`src/rtl/mult_ctrl.sv`:
```
// rtl/mult_ctrl.sv - sequencing controller between the pipeline and an iterative multiplier
module mult_ctrl #(
  parameter int TIMEOUT = 40
) (
  input  logic        clock_i,
  input  logic        reset_i,
  input  logic        req_i,
  input  logic [31:0] op_a_i,
  input  logic [31:0] op_b_i,
  input  logic [4:0]  tag_in_i,
  input  logic        flush_i,
  output logic        mult_enable_o,
  output logic [31:0] mult_multiplicand_o,
  output logic [31:0] mult_multiplier_o,
  input  logic        mult_ready_i,
  input  logic [31:0] mult_result_i,
  input  logic        mult_exception_i,
  output logic        stall_o,
  output logic        done_o,
  output logic [31:0] result_o,
  output logic        exception_o,
  output logic        timeout_err_o,
  output logic [4:0]  tag_out_o
);

  typedef enum logic [1:0] {
    S_IDLE,
    S_START,
    S_BUSY,
    S_DONE
  } state_t;

  localparam logic [5:0] TIMEOUT_CNT = 6'(TIMEOUT);

  state_t      state_q, state_d;
  logic [5:0]  cnt_q, cnt_d;
  logic [31:0] op_a_q, op_a_d;
  logic [31:0] op_b_q, op_b_d;
  logic [4:0]  tag_q, tag_d;
  logic [31:0] result_q, result_d;
  logic        exc_q, exc_d;
  logic [4:0]  tag_out_q, tag_out_d;

  logic accept;
  logic ready_ok;
  logic timeout_hit;
  logic capture;

  // A ready seen on the first BUSY cycle may belong to the previous operation.
  assign accept      = (state_q == S_IDLE) && req_i && !flush_i;
  assign ready_ok    = mult_ready_i && (cnt_q != 6'd0);
  assign timeout_hit = (cnt_q == TIMEOUT_CNT);
  assign capture     = (state_q == S_BUSY) && ready_ok && !flush_i;

  always_ff @(posedge clock_i or posedge reset_i) begin
    if (reset_i) begin
      state_q <= S_IDLE;
    end else begin
      state_q <= state_d;
    end
  end

  always_comb begin
    state_d = state_q;
    case (state_q)
      S_IDLE:  if (accept) state_d = S_START;
      S_START: state_d = flush_i ? S_IDLE : S_BUSY;
      S_BUSY: begin
        if (flush_i) begin
          state_d = S_IDLE;
        end else if (ready_ok) begin
          state_d = S_DONE;
        end else if (timeout_hit) begin
          state_d = S_IDLE;
        end
      end
      S_DONE:  state_d = S_IDLE;
      default: state_d = S_IDLE;
    endcase
  end

  always_comb begin
    mult_enable_o = (state_q == S_START);
    stall_o       = (state_q == S_START) || (state_q == S_BUSY) || accept;
    done_o        = (state_q == S_DONE) && !flush_i;
    timeout_err_o = (state_q == S_BUSY) && timeout_hit && !ready_ok && !flush_i;
  end

  always_comb begin
    op_a_d    = op_a_q;
    op_b_d    = op_b_q;
    tag_d     = tag_q;
    cnt_d     = cnt_q;
    result_d  = result_q;
    exc_d     = exc_q;
    tag_out_d = tag_out_q;
    if (accept) begin
      op_a_d = op_a_i;
      op_b_d = op_b_i;
      tag_d  = tag_in_i;
    end
    if (state_q == S_START) begin
      cnt_d = 6'd0;
    end else if (state_q == S_BUSY && cnt_q != 6'd63) begin
      cnt_d = cnt_q + 6'd1;
    end
    if (capture) begin
      result_d  = mult_result_i;
      exc_d     = mult_exception_i;
      tag_out_d = tag_q;
    end
  end

  always_ff @(posedge clock_i or posedge reset_i) begin
    if (reset_i) begin
      op_a_q    <= 32'd0;
      op_b_q    <= 32'd0;
      tag_q     <= 5'd0;
      cnt_q     <= 6'd0;
      result_q  <= 32'd0;
      exc_q     <= 1'b0;
      tag_out_q <= 5'd0;
    end else begin
      op_a_q    <= op_a_d;
      op_b_q    <= op_b_d;
      tag_q     <= tag_d;
      cnt_q     <= cnt_d;
      result_q  <= result_d;
      exc_q     <= exc_d;
      tag_out_q <= tag_out_d;
    end
  end

  assign mult_multiplicand_o = op_a_q;
  assign mult_multiplier_o   = op_b_q;
  assign result_o            = result_q;
  assign exception_o         = exc_q;
  assign tag_out_o           = tag_out_q;

endmodule

```
`config.mk`:
```
export PLATFORM = ihp-sg13g2
export DESIGN_NAME = mult_ctrl
export DESIGN_NICKNAME = d
export VERILOG_FILES = /design/src/rtl/mult_ctrl.sv
export SDC_FILE = /design/constraint.sdc
export NUM_CORES = 1
export LEC_CHECK = 0
export ABC_AREA = 1
export BUFFER_PORTS_ARGS = -buffer_cell sg13g2_buf_4
export CAP_MARGIN = 10
export CELL_PAD_IN_SITES_DETAIL_PLACEMENT = 1
export CELL_PAD_IN_SITES_GLOBAL_PLACEMENT = 1
export CORE_MARGIN = 20
export CORE_UTILIZATION = 42
export CTS_BUF_LIST = sg13g2_buf_16
export DETAILED_ROUTE_END_ITERATION = 10
export PLACE_DENSITY = 0.85
export RECOVER_POWER = 100
export SYNTH_ARGS = -nofsm -noshare
export SYNTH_HDL_FRONTEND = slang
export SYNTH_SLANG_ARGS = --single-unit
```
`constraint.sdc`:
```
create_clock -name clock_i -period 3.6 [get_ports clock_i]
set_input_delay 0 -clock clock_i [delete_from_list [all_inputs] [get_ports clock_i]]
set_output_delay 0 -clock clock_i [all_outputs]
set_load 0.005 [all_outputs]
```
==> flow_metrics.env <==
export IMPL_clkTransAtPathRegs_ns=0.02
export IMPL_period_minus_slack_ns=1.746
export IMPL_p_seq_share_pct=40.8
export IMPL_synth_cell_area_um2=8633
export IMPL_fmax_mhz=572.6
export IMPL_drv_cap=0
export IMPL_drv_fanout=1
export IMPL_grt_pass1_wl_um=47210
export IMPL_leakagePower_nw=382.5
export IMPL_critPathBufInv=4
export IMPL_grt_max_degree=17
export IMPL_critPathSlowestCell="buf_1"
export IMPL_worstSetupEndpoint="mult_multiplicand_o[30]$_DFFE_PP0P_"
export IMPL_clk_path_buf_depth=3
export IMPL_first_global_vias=5083
export IMPL_synth_top_area_share_pct=65.26
export IMPL_pwr_density_cell_nw_per_um2=449.2
export IMPL_finClkSkew_ns=0.01426
export IMPL_final_nets=878
export IMPL_routed_wl_um=33240
export IMPL_min_period_over_period_pct=48.51
export IMPL_crit_top_cell="buf_1"
export IMPL_path_delay_family="buffers and inverters"
export IMPL_clk_latency_ns=0.29
export IMPL_cp_arrival_ns=1.90
export IMPL_internal_power_mw=5.312
export IMPL_worst_slew_pin_slew_ns=0.2812
export IMPL_slowest_delay_ns=0.28
export IMPL_taps=0
export IMPL_finish_utilization_pct=76.80
export IMPL_ios=213
export IMPL_combPwrFrac_pct=20.4
export IMPL_synthFlopType="dfrbpq_1"
export IMPL_cp_num_cells=7
export IMPL_instances_no_fill=782
export IMPL_p_sw_share_pct=23.02
export IMPL_hold_class="primary input to flop"
export IMPL_antenna_found_initial=0
export IMPL_synthTopCellsByCount="115 x dfrbpq_1, 64 x mux2_1, 47 x inv_1, 41 x nand2_1, 37 x o21ai_1"
export IMPL_worstReg2RegStart="state_q[0]$_DFFE_PP0P_"
export IMPL_fp_dieH_um=183.4
export IMPL_synth_top_area_cell="dfrbpq_1"
export IMPL_synth_nets=488
export IMPL_synth_most_common_cell="dfrbpq_1"
export IMPL_clock_sinks=115
export IMPL_rows=37
export IMPL_ys_ff_latch=115
export IMPL_rsz0062_at_grt="false"
export IMPL_ys_seq_area_share_pct=65.26
export IMPL_grt_use_total_pct=13.20
export IMPL_viasPerCell=5.964
export IMPL_postCtsSetupBuffers=0
export IMPL_cts_htree_levels=5
export IMPL_dp_cells=617
export IMPL_path_class="flop to flop"
export IMPL_required_ns=3.76
export IMPL_routedWlPerCell_um=42.50
export IMPL_syn_area_per_cell_um2=22.66
export IMPL_dr_wl_metal3_um=13910
export IMPL_area_growth_pct=77.97
export IMPL_hold_slack_ns=0.04031
export IMPL_dr_wl_metal4_um=843
export IMPL_postSynthCellCount=381
export IMPL_cp_max_fo=8
export IMPL_num_vias=4664
export IMPL_finalMaxSlewViolations=0
export IMPL_relSlewSlack_pct=88.79
export IMPL_violations="fanout limit"
export IMPL_postRouteAntennaNets=0
export IMPL_drcViolationCount=0
export IMPL_hpwl_um=17610
export IMPL_start_kind="flop"
export IMPL_synth_cell_type_count=23
export IMPL_drtIter0Drc=282
export IMPL_portBuffers=212
export IMPL_final_hold_viol_count=0
export IMPL_numCtsBuffers=49
export IMPL_hold_buffers=103
export IMPL_crit_chain="nor2_1, nand2_1, buf_1, buf_1, buf_1, buf_1, mux2_1"
export IMPL_setup_tns_ns=0
export IMPL_ctsResizeCount=0
export IMPL_peakVddDrop_mv=6.381
export IMPL_ys_warn_count=1
export IMPL_die_w_um=183.4
export IMPL_r2r_slack_ns=1.85
export IMPL_metal2_length_um=18480
export IMPL_switchingPower_mw=1.589
export IMPL_die_area_um2=33620
export IMPL_setup_violations=0
export IMPL_diodes=0
export IMPL_status="complete, but fails checks"
export IMPL_firstDrtPassIters=4
export IMPL_cp_end_kind="flop"
export IMPL_start_util_pct=43.15
export IMPL_r2r_end="mult_multiplicand_o[30]$_DFFE_PP0P_"
export IMPL_coreArea_um2=20010
export IMPL_ff2ff_path_depth=7
export IMPL_root_buffer="buf_16"
export IMPL_cts_tree="built"
export IMPL_timing_critical_path_from="state_q[0]$_DFFE_PP0P_"
export IMPL_yosys_top_cells_area="dfrbpq_1 65%, mux2_1 13%, o21ai_1 3.9%"
export IMPL_clkPwrFrac_pct=38.8
export IMPL_globalplace_congestion=0.6237
export IMPL_layout_drive_gt1_share_pct=20.46
export IMPL_gr_total_overflow=0
==> stage by stage <==
| step | power (mW) | instance area (um2) | setup slack [ns] |
|---|---|---|---|
| final | 6.901 | 15360 | 1.854 |
| after global routing | 7.117 | 15360 | 1.760 |
| after CTS | 6.955 | 15610 | 1.994 |
| after detailed placement | 4.187 | 11640 | 2.056 |
| after global placement | 4.128 | 11640 | 2.133 |
| after floorplan | 3.243 | 8633 | 1.420 |
==> tightest hold or removal path: stages <==
cell and delay [ns]:
buf_4 0.07, nand2_2 0.05, nand2_1 0.08, o21ai_1 0.08
==> cells in the final DEF, fill, tap and decap left out <==
| master | n |
|---|---|
| nor2b_1 | 5 |
| dlygate4sd3_1 | 103 |
| nor2_1 | 21 |
| nand3b_1 | 1 |
| nand2_1 | 45 |
| xnor2_1 | 1 |
| o21ai_1 | 37 |
| a21oi_2 | 1 |
| mux2_1 | 64 |
| inv_4 | 1 |
| dlygate4sd2_1 | 79 |
| buf_4 | 106 |
| nor2_2 | 1 |
| nor3_1 | 3 |
| buf_16 | 49 |
| nor2b_2 | 1 |
| dfrbpq_1 | 115 |
| nand3_1 | 10 |
| a21oi_1 | 9 |
| inv_1 | 60 |
| and3_1 | 1 |
| buf_1 | 68 |
| nand2_2 | 1 |
==> power groups by stage <==
stage                     Clock, mW  Sequential (mW)  Combinational [mW]
after CTS                      2.64             2.82                1.50
final                          2.68             2.81                1.41
after detailed placement          0             2.79                1.40
after global placement            0             2.78                1.35
after floorplan                   0             2.74               0.499
after global routing           2.75             2.86                1.51
==> metal layers <==
layer | GRT usage [%] | share of wire [%]
Metal2 | 35.70 | 56
Metal3 | 18.86 | 42
Metal4 | 0.3227 | 2.5
Metal5 | 0 | 0
==> sequential cells by signal, indices dropped and copies added, names as in the netlist <==
name and flops:
mult_multiplicand_o 32, mult_multiplier_o 32, result_o 32, cnt_q 6, tag_out_o 5, tag_q 5, state_q 2, exception_o 1
==> kinds of logic (layout without fill, tap and decap cells) <==
kind of cell              after synthesis  after routing  share of synthesized area (%)
DFF                                   115            115                          65.26
and+or+nand+nor                        89             89                          8.638
buffers and inverters                  65            466                          7.356
muxes                                  64             64                          13.45
AOI/OAI and AO/OA                      47             47                          5.128
xor gates and xnor gates                1              1                         0.1681
==> worst min-delay path by stage <==
stage	startpoint	end	cells after the start
detailed placement	mult_result_i[1]	result_o[1]$_DFFE_PP0P_	3
global route	mult_ready_i	state_q[1]$_DFFE_PP0P_	4
global placement	mult_result_i[11]	result_o[11]$_DFFE_PP0P_	3
CTS	req_i	state_q[0]$_DFFE_PP0P_	4
floorplan	flush_i	done_o	2
finish	mult_ready_i	state_q[1]$_DFFE_PP0P_	4
==> layout make-up <==
cell class,instances,area (um2)
multi-input combinational,201,2310
inverter,48,266.7
sequential,115,5634
clock buffer,49,2223
clock inverter,13,70.76
fill,1009,4641
timing repair buffer,356,4861
Power figures use the tool's default switching activity.
